**src/rtl/change_payout_pkg.sv**
```systemverilog
//----------------------------------------------------------------------------
// Module  : vm_pkg
// Brief   : Shared coin values, payout FSM states and coin-select helpers.
// Revision: 1.0 - initial release
//----------------------------------------------------------------------------
`default_nettype none

package vm_pkg;

    localparam logic [10:0] VAL_Q = 11'd25;
    localparam logic [10:0] VAL_D = 11'd10;
    localparam logic [10:0] VAL_N = 11'd5;

    typedef enum logic [2:0] {
        ST_IDLE   = 3'd0,
        ST_SELECT = 3'd1,
        ST_EJECT  = 3'd2,
        ST_WAIT   = 3'd3,
        ST_DONE   = 3'd4,
        ST_FAULT  = 3'd5
    } payout_state_t;

    typedef enum logic [1:0] {
        COIN_Q    = 2'd0,
        COIN_D    = 2'd1,
        COIN_N    = 2'd2,
        COIN_NONE = 2'd3
    } coin_sel_t;

    function automatic logic [10:0] coin_value(input coin_sel_t coin);
        case (coin)
            COIN_Q:  coin_value = VAL_Q;
            COIN_D:  coin_value = VAL_D;
            COIN_N:  coin_value = VAL_N;
            default: coin_value = 11'd0;
        endcase
    endfunction

    // Solenoid drive as {quarter, dime, nickel}
    function automatic logic [2:0] eject_mask(input coin_sel_t coin);
        case (coin)
            COIN_Q:  eject_mask = 3'b100;
            COIN_D:  eject_mask = 3'b010;
            COIN_N:  eject_mask = 3'b001;
            default: eject_mask = 3'b000;
        endcase
    endfunction

endpackage

`default_nettype wire

```
**src/rtl/change_payout_if.sv**
```systemverilog
//----------------------------------------------------------------------------
// Module  : change_payout_if
// Brief   : Request, hopper and status signals of the coin payout controller.
// Revision: 1.0 - initial release
//----------------------------------------------------------------------------
`default_nettype none

interface change_payout_if;
    logic        start;
    logic [4:0]  quarter_cnt;
    logic [4:0]  dime_cnt;
    logic [4:0]  nickel_cnt;
    logic        coin_sense;
    logic        eject_q;
    logic        eject_d;
    logic        eject_n;
    logic        busy;
    logic        done;
    logic        fault;
    logic [10:0] paid_cents;

    modport master (
        output start, quarter_cnt, dime_cnt, nickel_cnt, coin_sense,
        input  eject_q, eject_d, eject_n, busy, done, fault, paid_cents
    );

    modport slave (
        input  start, quarter_cnt, dime_cnt, nickel_cnt, coin_sense,
        output eject_q, eject_d, eject_n, busy, done, fault, paid_cents
    );
endinterface

`default_nettype wire

```
**src/rtl/change_payout_pulse_timer.sv**
```systemverilog
//----------------------------------------------------------------------------
// Module  : pulse_timer
// Brief   : Loadable down-counter shared by the eject pulse and sensor wait.
// Revision: 1.0 - initial release
//----------------------------------------------------------------------------
`default_nettype none

module pulse_timer #(
    parameter int WIDTH = 6
) (
    input  wire logic             clk2,
    input  wire logic             rst,
    input  wire logic             load,
    input  wire logic [WIDTH-1:0] value,
    output logic                  expired
);

    logic [WIDTH-1:0] r_count;

    always_ff @(posedge clk2) begin
        if (rst) begin
            r_count <= '0;
        end else if (load) begin
            r_count <= value;
        end else if (r_count != '0) begin
            r_count <= r_count - WIDTH'(1);
        end
    end

    // Loaded with N, the Nth cycle after the load is the last one
    assign expired = (r_count <= WIDTH'(1));

endmodule

`default_nettype wire

```
**src/rtl/change_payout.sv**
```systemverilog
//----------------------------------------------------------------------------
// Module  : change_payout
// Brief   : Coin hopper payout FSM: one coin per eject, sensor-confirmed.
// Revision: 1.0 - initial release
//----------------------------------------------------------------------------
`default_nettype none

module change_payout
    import vm_pkg::*;
#(
    parameter int EJECT_W       = 4,
    parameter int SENSE_TIMEOUT = 50,
    parameter int MAX_RETRY     = 2
) (
    input wire logic       clk2,
    input wire logic       rst,
    change_payout_if.slave bus
);

    localparam int c_TMR_MAX = (EJECT_W > SENSE_TIMEOUT) ? EJECT_W : SENSE_TIMEOUT;
    localparam int c_TMR_W   = $clog2(c_TMR_MAX + 1);
    localparam int c_RTY_W   = $clog2(MAX_RETRY + 2);
    localparam logic [c_TMR_W-1:0] c_EJECT_VAL = c_TMR_W'(EJECT_W);
    localparam logic [c_TMR_W-1:0] c_SENSE_VAL = c_TMR_W'(SENSE_TIMEOUT);
    localparam logic [c_RTY_W-1:0] c_MAX_RETRY = c_RTY_W'(MAX_RETRY);

    payout_state_t     r_state;
    coin_sel_t         r_coin;
    logic [4:0]        r_q, r_d, r_n;
    logic [10:0]       r_paid;
    logic [c_RTY_W-1:0] r_retry;
    logic [2:0]        r_eject;
    logic              r_busy, r_done, r_fault, r_sensed;

    coin_sel_t          w_sel;
    logic               w_expired, w_confirm, w_credit, w_tmr_load;
    logic [c_TMR_W-1:0] w_tmr_val;

    always_comb begin
        if (r_q != 5'd0)      w_sel = COIN_Q;
        else if (r_d != 5'd0) w_sel = COIN_D;
        else if (r_n != 5'd0) w_sel = COIN_N;
        else                  w_sel = COIN_NONE;
    end

    // A sense pulse anywhere in the eject pulse confirms the coin at pulse end
    assign w_confirm = r_sensed | bus.coin_sense;
    assign w_credit  = ((r_state == ST_EJECT) && w_expired && w_confirm) ||
                       ((r_state == ST_WAIT)  && bus.coin_sense);

    always_comb begin
        w_tmr_load = 1'b0;
        w_tmr_val  = c_EJECT_VAL;
        if (r_state == ST_SELECT && w_sel != COIN_NONE) begin
            w_tmr_load = 1'b1;
        end else if (r_state == ST_EJECT && w_expired && !w_confirm) begin
            w_tmr_load = 1'b1;
            w_tmr_val  = c_SENSE_VAL;
        end else if (r_state == ST_WAIT && w_expired && !bus.coin_sense &&
                     r_retry < c_MAX_RETRY) begin
            w_tmr_load = 1'b1;
        end
    end

    pulse_timer #(
        .WIDTH (c_TMR_W)
    ) u_timer (
        .clk2    (clk2),
        .rst     (rst),
        .load    (w_tmr_load),
        .value   (w_tmr_val),
        .expired (w_expired)
    );

    always_ff @(posedge clk2) begin
        if (rst) begin
            r_state  <= ST_IDLE;
            r_coin   <= COIN_NONE;
            r_q      <= '0;
            r_d      <= '0;
            r_n      <= '0;
            r_paid   <= '0;
            r_retry  <= '0;
            r_eject  <= '0;
            r_busy   <= 1'b0;
            r_done   <= 1'b0;
            r_fault  <= 1'b0;
            r_sensed <= 1'b0;
        end else begin
            r_done <= 1'b0;
            case (r_state)
                ST_IDLE: begin
                    if (bus.start) begin
                        r_q     <= bus.quarter_cnt;
                        r_d     <= bus.dime_cnt;
                        r_n     <= bus.nickel_cnt;
                        r_paid  <= '0;
                        r_retry <= '0;
                        r_busy  <= 1'b1;
                        r_state <= ST_SELECT;
                    end
                end
                ST_SELECT: begin
                    r_sensed <= 1'b0;
                    if (w_sel == COIN_NONE) begin
                        r_busy  <= 1'b0;
                        r_done  <= 1'b1;
                        r_state <= ST_DONE;
                    end else begin
                        r_coin  <= w_sel;
                        r_eject <= eject_mask(w_sel);
                        r_state <= ST_EJECT;
                    end
                end
                ST_EJECT: begin
                    if (bus.coin_sense) r_sensed <= 1'b1;
                    if (w_expired) begin
                        r_eject <= '0;
                        r_state <= w_confirm ? ST_SELECT : ST_WAIT;
                    end
                end
                ST_WAIT: begin
                    if (bus.coin_sense) begin
                        r_state <= ST_SELECT;
                    end else if (w_expired) begin
                        if (r_retry < c_MAX_RETRY) begin
                            r_retry  <= r_retry + c_RTY_W'(1);
                            r_eject  <= eject_mask(r_coin);
                            r_sensed <= 1'b0;
                            r_state  <= ST_EJECT;
                        end else begin
                            r_busy  <= 1'b0;
                            r_fault <= 1'b1;
                            r_state <= ST_FAULT;
                        end
                    end
                end
                ST_DONE:  r_state <= ST_IDLE;
                ST_FAULT: r_state <= ST_FAULT;
                default:  r_state <= ST_IDLE;
            endcase

            if (w_credit) begin
                r_paid  <= r_paid + coin_value(r_coin);
                r_retry <= '0;
                case (r_coin)
                    COIN_Q:  if (r_q != 5'd0) r_q <= r_q - 5'd1;
                    COIN_D:  if (r_d != 5'd0) r_d <= r_d - 5'd1;
                    COIN_N:  if (r_n != 5'd0) r_n <= r_n - 5'd1;
                    default: ;
                endcase
            end
        end
    end

    assign bus.eject_q    = r_eject[2];
    assign bus.eject_d    = r_eject[1];
    assign bus.eject_n    = r_eject[0];
    assign bus.busy       = r_busy;
    assign bus.done       = r_done;
    assign bus.fault      = r_fault;
    assign bus.paid_cents = r_paid;

endmodule

`default_nettype wire

```
**src/flat_wrapper.sv**
```systemverilog
// flat-port wrapper written by rule: the top's interface ports become plain ports
module change_payout_flat import vm_pkg::*;
#(
    parameter int EJECT_W       = 4,
    parameter int SENSE_TIMEOUT = 50,
    parameter int MAX_RETRY     = 2
)
  (clk2, rst, bus_start, bus_quarter_cnt, bus_dime_cnt, bus_nickel_cnt, bus_coin_sense, bus_eject_q, bus_eject_d, bus_eject_n, bus_busy, bus_done, bus_fault, bus_paid_cents);
  change_payout_if bus_i ();
  input wire logic clk2;
  input wire logic rst;
  input wire logic [$bits(bus_i.start)-1:0] bus_start;
  input wire logic [$bits(bus_i.quarter_cnt)-1:0] bus_quarter_cnt;
  input wire logic [$bits(bus_i.dime_cnt)-1:0] bus_dime_cnt;
  input wire logic [$bits(bus_i.nickel_cnt)-1:0] bus_nickel_cnt;
  input wire logic [$bits(bus_i.coin_sense)-1:0] bus_coin_sense;
  output wire logic [$bits(bus_i.eject_q)-1:0] bus_eject_q;
  output wire logic [$bits(bus_i.eject_d)-1:0] bus_eject_d;
  output wire logic [$bits(bus_i.eject_n)-1:0] bus_eject_n;
  output wire logic [$bits(bus_i.busy)-1:0] bus_busy;
  output wire logic [$bits(bus_i.done)-1:0] bus_done;
  output wire logic [$bits(bus_i.fault)-1:0] bus_fault;
  output wire logic [$bits(bus_i.paid_cents)-1:0] bus_paid_cents;
  assign bus_i.start = bus_start;
  assign bus_i.quarter_cnt = bus_quarter_cnt;
  assign bus_i.dime_cnt = bus_dime_cnt;
  assign bus_i.nickel_cnt = bus_nickel_cnt;
  assign bus_i.coin_sense = bus_coin_sense;
  assign bus_eject_q = bus_i.eject_q;
  assign bus_eject_d = bus_i.eject_d;
  assign bus_eject_n = bus_i.eject_n;
  assign bus_busy = bus_i.busy;
  assign bus_done = bus_i.done;
  assign bus_fault = bus_i.fault;
  assign bus_paid_cents = bus_i.paid_cents;
  change_payout #(.EJECT_W(EJECT_W), .SENSE_TIMEOUT(SENSE_TIMEOUT), .MAX_RETRY(MAX_RETRY)) u_core (.clk2(clk2), .rst(rst), .bus(bus_i));
endmodule
```
**config.mk**
```make
export PLATFORM = asap7
export DESIGN_NAME = change_payout_flat
export DESIGN_NICKNAME = d
export VERILOG_FILES = /design/src/rtl/change_payout_pkg.sv /design/src/rtl/change_payout_if.sv /design/src/rtl/change_payout_pulse_timer.sv /design/src/rtl/change_payout.sv /design/src/flat_wrapper.sv
export SDC_FILE = /design/constraint.sdc
export NUM_CORES = 1
export LEC_CHECK = 0
export ABC_AREA = 1
export BUFFER_PORTS_ARGS = -buffer_cell BUFx4_ASAP7_75t_R
export CORE_ASPECT_RATIO = 1.75
export CORE_MARGIN = 3
export CORE_UTILIZATION = 30
export CORNER = TC
export CTS_BUF_LIST = BUFx8_ASAP7_75t_R
export DETAILED_ROUTE_END_ITERATION = 6
export GPL_TIMING_DRIVEN = 0
export PLACE_DENSITY = 0.51
export SLEW_MARGIN = 20
export SYNTH_ARGS = -nofsm -noshare
export SYNTH_HDL_FRONTEND = slang
export SYNTH_SLANG_ARGS = --single-unit
export TNS_END_PERCENT = 20
```
**constraint.sdc**
```tcl
# times in ps, capacitances in fF
create_clock -name clk2 -period 430 [get_ports clk2]
set_clock_uncertainty 15 [all_clocks]
set_input_delay 43 -clock clk2 [delete_from_list [all_inputs] [get_ports clk2]]
set_output_delay 43 -clock clk2 [all_outputs]
set_load 2 [all_outputs]
```
Word level (Yosys, flattened, before mapping):

Cells that the tools add are included.

* register bits after elaboration: 46
* output and inout bits: 17

* add/subtract/negate cells: 6
* order comparisons: 2
* eq/ne operators: 20
* mux-type cells: 64
* bitwise gates (word level): 5
* reduce and logical (&&, ||, !) cells: 34

Operators by type and width (count)
* 5-bit two-way mux: 15
* 11-bit two-way mux: 5
* 3-bit two-way mux: 11
* 3-bit one-hot mux with 3 select lines: 3
* 6-bit two-way mux: 4
* 2-bit != test (second input constant): 8
* 3-bit one-hot mux with 5 select lines: 1
* 5-bit one-hot mux with 3 select lines: 1
* 5-bit nonzero test: 3
* 5-bit by 1-bit subtractor with 5-bit output (second input constant): 3
* 1-bit two-way mux: 14
* 2-bit two-way mux: 7
* 6-bit AND reduction: 2
* 11-bit adder: 1
* 5-bit AND reduction: 2
* 1-bit logical AND: 8
* 2-bit nonzero test: 4
* 2-bit equality test (second input constant): 3
* 3-bit by 2-bit equality test with 1-bit output (second input constant): 2
* 6-bit by 1-bit less-or-equal comparator with 1-bit output (second input constant): 1
* 1-bit one-hot mux with 3 select lines: 2
* 3-bit nonzero test: 2
* 6-bit nonzero test: 1
* 6-bit by 1-bit subtractor with 6-bit output (second input constant): 1
* 18 further kinds: 27

Logic depth before layout (Yosys ltp):

Gate-level depths: netlist of the first run.

* depth in word-level cells: 8
* gate-level depth with buffers: 13
* gate-level depth less buffers: 12

By module:

From an unflattened synthesis of the first run, not the netlist that was laid out.

* cells, all modules: 409
* area, all modules: 47.895 um^2

By module, submodules not included
* change_payout: instances 1, cells each 360, area an instance 41.786 um^2, seq. area each 11.664 um^2
* pulse_timer: instances 1, cells each 49, area an instance 6.109 um^2, seq. area each 1.750 um^2

Worst setup path before layout of the first run:

OpenSTA, ideal clock, no wires.

* path kind: register to register
* start point: register u_core.r_coin[1]
* end point: register u_core.r_paid[10] (netlist: u_core.bus.paid_cents[10])
* library setup time: 20.3 ps
* data arrival time: 338.7 ps
* required time: 394.7 ps
* slack: 56.0 ps
* cell stages (with the launch flop): 14
* path through: DFFHQNx1 -> BUFx3 -> INVx1 -> NAND2x1 -> NOR2x1 -> NOR2x1 -> AO21x1 -> FAx1 -> OR2x2 -> OR3x1 -> NOR2x1 -> NAND2x1 -> NAND2x1 -> AND3x1

* longest elaborated chain between the ends: 6

RTL lines
* start, declared: RTL line change_payout.sv:28 `coin_sel_t r_coin;`
* start signal, assigned: RTL line change_payout.sv:110 `r_coin <= w_sel;`
* 2-bit equality test, or another cell as far along: RTL line change_payout_pkg.sv:31 `case (coin)`
* 5-bit one-hot mux with 3 select lines (*): RTL line change_payout_pkg.sv:31
* 11-bit two-way mux (*): RTL line change_payout.sv:143 `if (w_credit) begin`
* 11-bit two-way mux (*): RTL line change_payout.sv:76 `if (rst) begin`
* 11-bit adder (*): RTL line change_payout.sv:144 `r_paid <= r_paid + coin_value(r_coin);`
* 11-bit two-way mux (*): RTL line change_payout.sv:143
* end signal, assigned: RTL line change_payout.sv:144
* end, declared: RTL line change_payout.sv:30 `logic [10:0] r_paid;`

Every way passes the cells marked *; elsewhere a longest branch is shown, timed or not. The select of a mux whose other input is x is not followed.
A chain may end at the register's enable or synchronous reset.

Final worst setup path of the first run:

Same ends and word-level chain as after synthesis.

==> results of run 1 <==
[layout make-up]
class | count | area [sq um]
Sequential cell | 46 | 13.4
Fill cell | 797 | 97.4
Timing Repair Buffer | 34 | 3.47
Clock buffer | 5 | 0.875
Buffer | 13 | 1.46
Inverter | 63 | 2.80
Clock inverter | 2 | 0.0875
Tap cell | 120 | 3.50
Multi-Input combinational cell | 278 | 29.2
[state kept, by name (all words and copies together) (netlist names)]
register	count
u_core.bus.busy	1
u_core.bus.done	1
u_core.bus.fault	1
u_core.bus.paid_cents	11
u_core.r_coin	2
u_core.r_d	5
u_core.r_eject	3
u_core.r_n	5
u_core.r_q	5
u_core.r_retry	2
u_core.r_sensed	1
u_core.r_state	3
u_core.u_timer.r_count	6
[final timing paths]
check / start / end / slack, ps
setup / recovery: u_core.r_coin[1] / u_core.bus.paid_cents[10] / 28
hold / removal: rst / u_core.r_state[0] / 0.1
setup reg to reg: u_core.r_coin[1] / u_core.bus.paid_cents[10] / 28
hold reg to reg: u_core.bus.paid_cents[10] / u_core.bus.paid_cents[10] / 50
[stage by stage]
stage | setup WS (ps) | utilization, %
finish | 27.9 | 36.0
global placement | 28.4 | 35.4
CTS | 26.2 | 36.0
global route | 11.5 | 36.0
floorplan | 56.0 | -
detailed placement | 22.9 | 35.4
[layout by cell type, fill, tap and decap left out, types with 5 or more instances in the layout]
cell type and count:
BUFx4 34, AO21x1 39, NAND3x1 7, NAND2x2 6, BUFx8 5, OR3x1 8
NOR2x2 7, DFFHQNx1 46, OAI21x1 15, INVx1 63, NAND2x1 46, NOR2x1 39
AND2x2 17, AOI21x1 28, AND3x1 20, XOR2x2 8, OAI22x1 5, OA21x2 11
BUFx2 6, AOI22x1 6
[power by group]
| part | switching [mW] | leakage, nW | internal, mW | total (mW) |
|---|---|---|---|---|
| combinational | 0.212 | 36.2 | 0.153 | 0.364 |
| clock | 0.0423 | 1.24 | 0.0407 | 0.0830 |
| sequential | 0.0248 | 10.2 | 0.173 | 0.198 |
[cell families after synthesis]
group,Yosys count
AO/OA/AOI/OAI,108
XOR/XNOR,11
adder cells (fa/ha/maj),2
buffers and inverters,76
flip-flops,46
AND/OR/NAND/NOR,157
[layer usage]
| layer | up-vias | GRT usage, % | wire length (microns) |
|---|---|---|---|
| M6 | 0 | 0 | 0 |
| M1 | 1368 | - | - |
| M4 | 25 | 1.04 | 49 |
| M3 | 85 | 8.59 | 578 |
| M7 | - | 0 | 0 |
| M2 | 1787 | 6.68 | 381 |
| M5 | 0 | 1.52 | 51 |
==> reports/metrics.yaml, run 1 <==
run_status:
  outcome: "finished clean"
synthesis:
  synth_compound_area_share_pct: 25.3
  async_flop_share_pct: 0
  synth_comb_area_leader: "simple AND/OR/NAND/NOR gates"
  synth-simple-area-share_pct: 32.3
  synth_top_area_share_pct: 28.6
  synth_seq_cells: 46
  synth.area.top_cells: "DFFHQNx1 29%, NAND2x1 8.6%, AO21x1 7.3%, NOR2x1 7.3%, AOI21x1 7.0%"
  syn_area_sq_um: 46.8
  ys_seq_area_share_pct: 28.6
  synthAdderAreaFrac_pct: 0.871
  synth.most_common_cell: "INVx1"
  syn_inst: 400
  synth_nets: 421
  synth_cell_type_count: 30
  yosysTopAreaCell: "DFFHQNx1"
  synth_common_cells: "61 x INVx1, 46 x DFFHQNx1, 46 x NAND2x1, 39 x AO21x1, 39 x NOR2x1"
  synthFlopType: "DFFHQNx1"
  synth.avg_cell_area_sq_um: 0.117
  synth_xor_area_share_pct: 3.77
  yosys_warnings: 1
critical_path:
  worstRegToRegCells: 13
  cp_num_cells: 13
  crit_path_cell_trace: "BUFx3, INVx1, NAND2x1, NOR2x1, NOR2x1, AO21x1, FAx1, OR2x2, OR3x1, NOR2x1, NAND2x1, NAND2x1, AND3x1"
  slowest_delay_ps: 51
  worstPathArrival_ps: 425
  critical_path_class: "reg -> reg"
  worst_setup_path_end_kind: "flip-flop"
  cp_data_required_time_ps: 453
  path_max_fanout: 8
  start_kind: "flip-flop"
  cp_top_family: "simple AND/OR/NAND/NOR gates"
  critPathBufInv: 2
  cp_slowest_cell: "DFFHQNx1"
cells_and_area:
  antenna_cells: 0
  syn_to_final_growth_pct: 16.9
  final_cells: 561
  layout.nets: 462
  finalInstanceArea_sq_um: 54.8
  drive_gt1_share_pct: 24.5
clocking:
  cts.htree.levels: 2
  cts_tree: "done"
  clk_pin_slew_worst_paths_ps: 17
  cts_max_path_buffers: 2
  cts_num_sinks: 46
  cts-buffers-inserted: 5
  clockRootBuffer: "BUFx8"
  clkLatencyLatePin_ps: 50
  postCtsHoldBufs: 0
  ctsResizeCount: 0
  post-cts-setup-buffers: 0
sta:
  tightest_slew_ps: 110
  max_slew_margin_pct: 65.5
  fin_crit_ps: 402
  setup_viol: 0
  rsz0062_at_grt: "false"
  finalCritPeriodShare_pct: 93.5
  slew_viol_final: 0
  setup_tns_ps: 0
  hold_viol_final: 0
  fmax_mhz: 2490
  whs_ps: 0.100
die:
  die-area_sq_um: 348
  fp.dieW_microns: 15.4
  io_pins: 36
  start_util_pct: 30.8
  die_y_microns: 22.5
  core_sq_um: 152
  rows: 60
routing:
  dr_total_vias: 3265
  vias_per_cell: 5.82
  drt_iter0_markers: 33
  wirelength_mm: 1.06
  ant_nets: 0
  wl_per_cell_microns: 1.89
  dr.pass1.iters: 2
  drc: 0
job:
  cap_viol_max_count: 0
global_routing:
  grt_util_all_layers_pct: 3.72
  grt_max_degree: 13
  grt_overflow_total: 0
  grt_pass1_vias: 3265
  grt_pass1_wl_mm: 1.66
worst_hold_path:
  hold_path.class: "in -> reg"
  hold_depth: 2
pwr:
  power_uw: 645
  p_per_area_nw_per_um2: 11800
  leakagePower_nw: 47.7
  peakVddDrop_v: 0.00275
placed_design:
  hpwlAfterDp_microns: 867
  routabilityCongestion: 0.525
  io_buffers: 34
  dpl_cell_area_sq_um: 53.8
  dpl.cell_count: 554
(Power assumes the default switching activity.)
==> run 2: changes to the inputs <==
--- a/config.mk
+++ b/config.mk
@@ -8,7 +8,6 @@
 export ABC_AREA = 1
 export BUFFER_PORTS_ARGS = -buffer_cell BUFx4_ASAP7_75t_R
 export CORE_ASPECT_RATIO = 1.75
-export CORE_MARGIN = 3
 export CORE_UTILIZATION = 30
 export CORNER = TC
 export CTS_BUF_LIST = BUFx8_ASAP7_75t_R
==> constraint.sdc (replaced) <==
# times in ps, capacitances in fF
create_clock -name clk2 -period 480 [get_ports clk2]
set_clock_uncertainty 15 [all_clocks]
set_input_delay 48 -clock clk2 [delete_from_list [all_inputs] [get_ports clk2]]
set_output_delay 48 -clock clk2 [all_outputs]
set_load 2 [all_outputs]
==> run 2 against run 1 <==
  * Sequential power fell by 10%
  * Cell area rose by 0.29%
  * Clock power barely moved
  * Largest power group unchanged
==> reports/metrics.yaml, run 2 (synthesis gave the netlist of run 1 again) <==
critical_path:
  critical_path_class: "reg -> reg"
  cp_data_required_time_ps: 504  # +51 ps
  worst_setup_path_end_kind: "flip-flop"
  path_max_fanout: 6  # -2
  worstPathArrival_ps: 422  # -3 ps
  start_kind: "flip-flop"
routing:
  highest_layer: "M5"
  vias_per_cell: 5.70  # -2.1%
  wirelength_microns: 968  # -8.7%
  m4_wirelength_microns: 32  # -35%
  dr.pass1.iters: 2  # unchanged
  drt_iter0_markers: 57  # +73%
  ant_nets: 0  # unchanged
  drc: 0  # unchanged
  wl_m3_microns: 563  # -2.6%
  dr_total_vias: 3197  # -2.1%
  wirelength_m2_microns: 343  # -10%
  wl_per_cell_microns: 1.73  # -8.7%
sta:
  finalCritPeriodShare_pct: 83.0  # -11 points
  rsz0062_at_grt: "false"
  max_slew_margin_pct: 66.6  # +1.1 points
  fin_crit_ps: 398  # -3.74 ps
  slew_viol_final: 0  # unchanged
  fmax_mhz: 2510  # +0.94%
  whs_ps: 5.45  # +5.35 ps
  setup_viol: 0  # unchanged
  hold_viol_final: 0  # unchanged
  postLayoutSetupSlackWorst_ps: 81.6  # +53.7 ps
  tightest_slew_ps: 107  # -3.50 ps
  setup_tns_ps: 0  # unchanged
global_routing:
  grt_max_degree: 14  # +1
  grt_pass1_vias: 3309  # +1.3%
  grt_util_all_layers_pct: 5.72  # +2.0 points
  grt_overflow_total: 0  # unchanged
  grt_pass1_wl_mm: 1.55  # -7.0%
clocking:
  cts_max_path_buffers: 2  # unchanged
  clkLatencyLatePin_ps: 50  # about the same
  cts-buffers-inserted: 5  # unchanged
  cts_num_sinks: 46  # unchanged
  postCtsHoldBufs: 0  # unchanged
  clk_pin_slew_worst_paths_ps: 18  # about the same
  cts_tree: "done"
  ctsResizeCount: 0  # unchanged
  post-cts-setup-buffers: 0  # unchanged
  clockRootBuffer: "BUFx8"
  cts.htree.levels: 2  # unchanged
cells_and_area:
  num-fill-cells: 801  # +0.50%
  fin_util_pct: 36.1  # +0.11 points
  finalInstanceArea_sq_um: 54.9  # +0.29%
  antenna_cells: 0  # unchanged
  final_cells: 561  # unchanged
  largest_register_ffs: 11  # unchanged
  regArea_sq_um: 13.4  # unchanged
  mostFrequentLayoutCell: "INVx1"
  final_cell_mix: "61 x INVx1, 46 x NAND2x1, 46 x DFFHQNx1, 39 x NOR2x1, 39 x AO21x1"
  drive_gt1_share_pct: 24.9  # +0.45 points
  syn_to_final_growth_pct: 17.3
  layout.nets: 462  # unchanged
  multiInputGateArea_sq_um: 29.2  # unchanged
placed_design:
  hpwlAfterDp_microns: 784  # -9.6%
  routabilityCongestion: 0.519  # -1.1%
  dpl.cell_count: 554  # unchanged
  io_buffers: 34  # unchanged
  dpl_cell_area_sq_um: 53.8  # unchanged
  place_ws_ps: 75.0  # +52.1 ps
job:
  cap_viol_max_count: 0  # unchanged
pwr:
  p_per_area_nw_per_um2: 10700  # -9.3%
  peakVddDrop_v: 0.00205  # -25%
  leakagePower_nw: 47.9  # +0.55%
  power_uw: 587  # -9.0%
die:
  fp.dieW_microns: 11.4  # -26%
  io_pins: 36  # unchanged
  die_y_microns: 18.5  # -18%
  rows: 60  # unchanged
  die-area_sq_um: 212  # -39%
  core_sq_um: 152  # unchanged
  start_util_pct: 30.8  # unchanged
worst_hold_path:
  hold_path.class: "in -> reg"
run_status:
  outcome: "finished clean"
## run 2: worst paths after layout
kind / startpoint / to / slack, ps / cells past startpoint
max: u_core.r_coin[0] / u_core.bus.paid_cents[10] / 82 / 12
min: rst / u_core.r_state[0] / 5 / 2
max reg2reg: u_core.r_coin[0] / u_core.bus.paid_cents[10] / 82 / 12
min reg2reg: u_core.bus.paid_cents[10] / u_core.bus.paid_cents[10] / 51 / 2
## run 2: worst max-delay path: stages (launching register included)
cell and delay [ps]:
DFFHQNx1 50, BUFx3 26, INVx1 24, NAND2x1 34
AOI21x1 38, AO21x1 31, FAx1 24, OR2x2 32
OR3x1 35, NOR2x1 21, NAND2x1 16, NAND2x1 14
AND3x1 25
## run 2: power by group
| part | switching [mW] | leakage, nW | internal [mW] |
|---|---|---|---|
| Clock | 0.0395 | 1.51 | 0.0434 |
| Sequential | 0.0225 | 10.2 | 0.155 |
| Combinational | 0.190 | 36.2 | 0.137 |
| Total | 0.252 | 47.9 | 0.335 |
## run 2: per-layer routing
layer | global-route usage (%) | vias to the layer above
M7 | 0 | -
M6 | 0 | 0
M5 | 1.84 | 0
M4 | 1.26 | 25
M3 | 14.1 | 77
M2 | 10.1 | 1727
M1 | - | 1368
## run 2: layout make-up
type / count / share of cell area, %
Buffer: 13 / 2.65
Clock buffer: 6 / 1.91
Clock inverter: 1 / 0.133
Inverter: 63 / 5.10
Multi-Input combinational cell: 278 / 53.1
Sequential cell: 46 / 24.4
Tap cell: 120 / 6.37
Timing Repair Buffer: 34 / 6.32
==> run 3: changes to the inputs <==
--- a/config.mk
+++ b/config.mk
@@ -5,7 +5,7 @@
 export SDC_FILE = /design/constraint.sdc
 export NUM_CORES = 1
 export LEC_CHECK = 0
-export ABC_AREA = 1
+export ABC_AREA = 0
 export BUFFER_PORTS_ARGS = -buffer_cell BUFx4_ASAP7_75t_R
 export CORE_ASPECT_RATIO = 1.75
 export CORE_UTILIZATION = 30
@@ -13,7 +13,7 @@
 export CTS_BUF_LIST = BUFx8_ASAP7_75t_R
 export DETAILED_ROUTE_END_ITERATION = 6
 export GPL_TIMING_DRIVEN = 0
-export PLACE_DENSITY = 0.51
+export PLACE_DENSITY = 0.53
 export SLEW_MARGIN = 20
 export SYNTH_ARGS = -nofsm -noshare
 export SYNTH_HDL_FRONTEND = slang
==> constraint.sdc (replaced) <==
# times in ps, capacitances in fF
create_clock -name clk2 -period 360 [get_ports clk2]
set_clock_uncertainty 15 [all_clocks]
set_input_delay 36 -clock clk2 [delete_from_list [all_inputs] [get_ports clk2]]
set_output_delay 36 -clock clk2 [all_outputs]
set_load 2 [all_outputs]
==> run 3 against run 2 <==
  * Flip-flop and latch count stayed put
  * Largest cell class unchanged
  * Sequential power is 30% higher
  * Hold slack lost 1.7 ps
  * Global-route usage increased by 0.42 points
  * Combinational power is 10% higher
  * Final cell count down 10%
  * Critical path depth decreased by 4
  * Synthesized cell count fell by 14%
==> reports/metrics.yaml, run 3 <==
run_status:
  outcome: "finished clean"
sta:
  fmax_mhz: 2890  # +15%
  fin_crit_ps: 346  # -52.3 ps
  tightest_slew_ps: 78.3  # -28.5 ps
  setup_viol: 0  # unchanged
  rsz0062_at_grt: "false"
  max_slew_margin_pct: 75.5  # +8.9 points
  setup_tns_ps: 0  # unchanged
  hold_viol_final: 0  # unchanged
  finalCritPeriodShare_pct: 96.2  # +13 points
  slew_viol_final: 0  # unchanged
synthesis:
  synth.avg_cell_area_sq_um: 0.122  # +4.3%
  syn_inst: 346  # -14%
  synth_top_area_share_pct: 31.7  # +3.1 points
  synthFlopType: "DFFHQNx1"
  ys_seq_area_share_pct: 31.7  # +3.1 points
  yosys_warnings: 1  # unchanged
  synth.area.top_cells: "DFFHQNx1 32%, OA21x2 6.0%, OR3x1 5.6%, NAND2x1 5.2%, AND2x2 4.6%"
  yosysTopAreaCell: "DFFHQNx1"
  synth_cell_type_count: 30  # unchanged
  async_flop_share_pct: 0  # unchanged
  synth_seq_cells: 46  # unchanged
  synth_nets: 367  # -13%
  synth_common_cells: "46 x DFFHQNx1, 42 x INVx1, 27 x OR3x1, 25 x NAND2x1, 25 x OA21x2"
  syn_area_sq_um: 42.3  # -9.7%
  synth.most_common_cell: "DFFHQNx1"
clocking:
  cts_tree: "done"
  clk_pin_slew_worst_paths_ps: 18  # about the same
  cts.htree.levels: 2  # unchanged
  cts-buffers-inserted: 5  # unchanged
  clkLatencyLatePin_ps: 49  # about the same
  cts_max_path_buffers: 2  # unchanged
  clockRootBuffer: "BUFx8"
  post-cts-setup-buffers: 0  # unchanged
  cts_num_sinks: 46  # unchanged
critical_path:
  path_max_fanout: 5  # -1
  cp_data_required_time_ps: 385  # -119 ps
  cp_slowest_cell: "DFFHQNx1"
  worstPathArrival_ps: 371  # -51 ps
  start_kind: "flip-flop"
  slowest_delay_ps: 72  # +23 ps
  critical_path_class: "reg -> reg"
  worst_setup_path_end_kind: "flip-flop"
  crit_path_cell_trace: "INVx1, AO22x1, AO32x1, FAx1, OR3x1, OR3x1, XNOR2x2, AND2x2"
  cpMostUsedCell: "OR3x1"
die:
  die-area_sq_um: 194  # -8.4%
  start_util_pct: 30.8  # +0.058 points
  die_y_microns: 17.7  # -4.5%
  core_sq_um: 137  # -9.9%
  rows: 57  # -5.0%
  io_pins: 36  # unchanged
  fp.dieW_microns: 11.0  # -4.1%
cells_and_area:
  final_cell_mix: "46 x DFFHQNx1, 41 x INVx1, 35 x BUFx4, 27 x OR3x1"
  final_cells: 503  # -10%
  mostFrequentLayoutCell: "DFFHQNx1"
  antenna_cells: 0  # unchanged
  layout.nets: 409  # -11%
  drive_gt1_share_pct: 36.0  # +11 points
  finalInstanceArea_sq_um: 50.3  # -8.5%
  syn_to_final_growth_pct: 18.9
  largest_register_ffs: 11  # unchanged
pwr:
  power_uw: 696  # +18%
  peakVddDrop_v: 0.00352  # +72%
  p_per_area_nw_per_um2: 13800  # +30%
  leakagePower_nw: 44.4  # -7.4%
placed_design:
  dpl_cell_area_sq_um: 49.2  # -8.6%
  dpl.cell_count: 495  # -11%
  routabilityCongestion: 0.548  # +5.6%
  io_buffers: 35  # +2.9%
  hpwlAfterDp_microns: 760  # -3.1%
routing:
  dr.pass1.iters: 3  # +1
  wirelength_m2_microns: 335  # -2.3%
  vias_per_cell: 6.40  # +12%
  wl_per_cell_microns: 1.93  # +12%
  ant_nets: 0  # unchanged
  wl_m3_microns: 558  # -0.89%
  wirelength_microns: 969  # +0.10%
  dr_total_vias: 3217  # +0.63%
  m4_wirelength_microns: 41  # +28%
  drt_iter0_markers: 86  # +51%
  drc: 0  # unchanged
worst_hold_path:
  hold_path.class: "in -> reg"
global_routing:
  grt_pass1_wl_mm: 1.55  # +0.13%
  grt_pass1_vias: 3218  # -2.8%
  grt_max_degree: 15  # +1
  grt_util_all_layers_pct: 6.14  # +0.42 points
  grt_overflow_total: 0  # unchanged
job:
  cap_viol_max_count: 0  # unchanged
[run 3: final timing paths]
path	startpoint	cells past startpoint	end	slack (ps)
hold reg to reg	u_core.bus.fault	1	u_core.bus.fault	40
setup / recovery	u_core.bus.paid_cents[2]	8	u_core.bus.paid_cents[10]	14
setup reg to reg	u_core.bus.paid_cents[2]	8	u_core.bus.paid_cents[10]	14
hold / removal	bus_dime_cnt[4]	2	u_core.r_d[4]	4
[run 3: kinds of logic (layout without fill, tap and decap cells)]
family                     after synthesis  in the layout  share of synthesized area [%]
DFF                                     46             46                           31.7
and+or+nand+nor                        132            132                           30.1
AOI/OAI and AO/OA                       99             99                           26.9
adders and majority gates                2              2                          0.966
buffers and inverters                   60            103                           7.69
xor gates and xnor gates                 7              7                           2.66
[run 3: worst max-delay path: cells and delay by family (launching register included)]
| family | cells | cell delay (ps) |
|---|---|---|
| adder cells (fa/ha/maj) | 1 | 33 |
| AND/OR/NAND/NOR | 3 | 96 |
| flip-flops | 1 | 72 |
| buffers and inverters | 1 | 31 |
| XOR/XNOR | 1 | 29 |
| AO/OA/AOI/OAI | 2 | 59 |
[run 3: what timing repair did]
| action | 4_1_cts | 5_1_grt |
|---|---|---|
| hold endpoints to repair | 0 | 0 |
| hold buffers | 0 | 0 |
| resized for setup | 0 | 1 |
| setup endpoints to repair | 0 | 1 |
[run 3: layer usage]
layer,global-route usage (%),up-vias,share of wire (%)
M3,14.9,119,58
M5,2.02,0,3.5
M4,1.15,32,4.2
M6,0,0,0
M1,-,1291,-
M2,11.2,1775,35
M7,0,-,0
[run 3: per-stage QoR]
| stage | hold slack, ps | setup slack, ps | utilization, % |
|---|---|---|---|
| after detailed placement | 40.0 | 9.95 | 35.9 |
| after global placement | 38.9 | 8.72 | 35.9 |
| after global routing | 3.55 | 5.07 | 36.7 |
| final | 3.71 | 13.9 | 36.7 |
| after CTS | 2.74 | 10.6 | 36.6 |
| after floorplan | 31.0 | 28.4 | - |
[run 3: cell type report]
cell class                 count  area [sq um]
inverter                      42          1.85
fill                         728          86.9
clock inverter                 3         0.190
buffer                        18          1.41
multi-input combinational    240          25.6
timing repair buffer          35          3.57
tap                          114          3.32
sequential                    46          13.4
clock buffer                   5         0.875
[run 3: where the power goes]
part	total [mW]	internal, mW	switching (mW)
clock network	0.104	0.0501	0.0538
registers	0.232	0.203	0.0288
logic	0.360	0.168	0.192
total	0.696	0.421	0.274
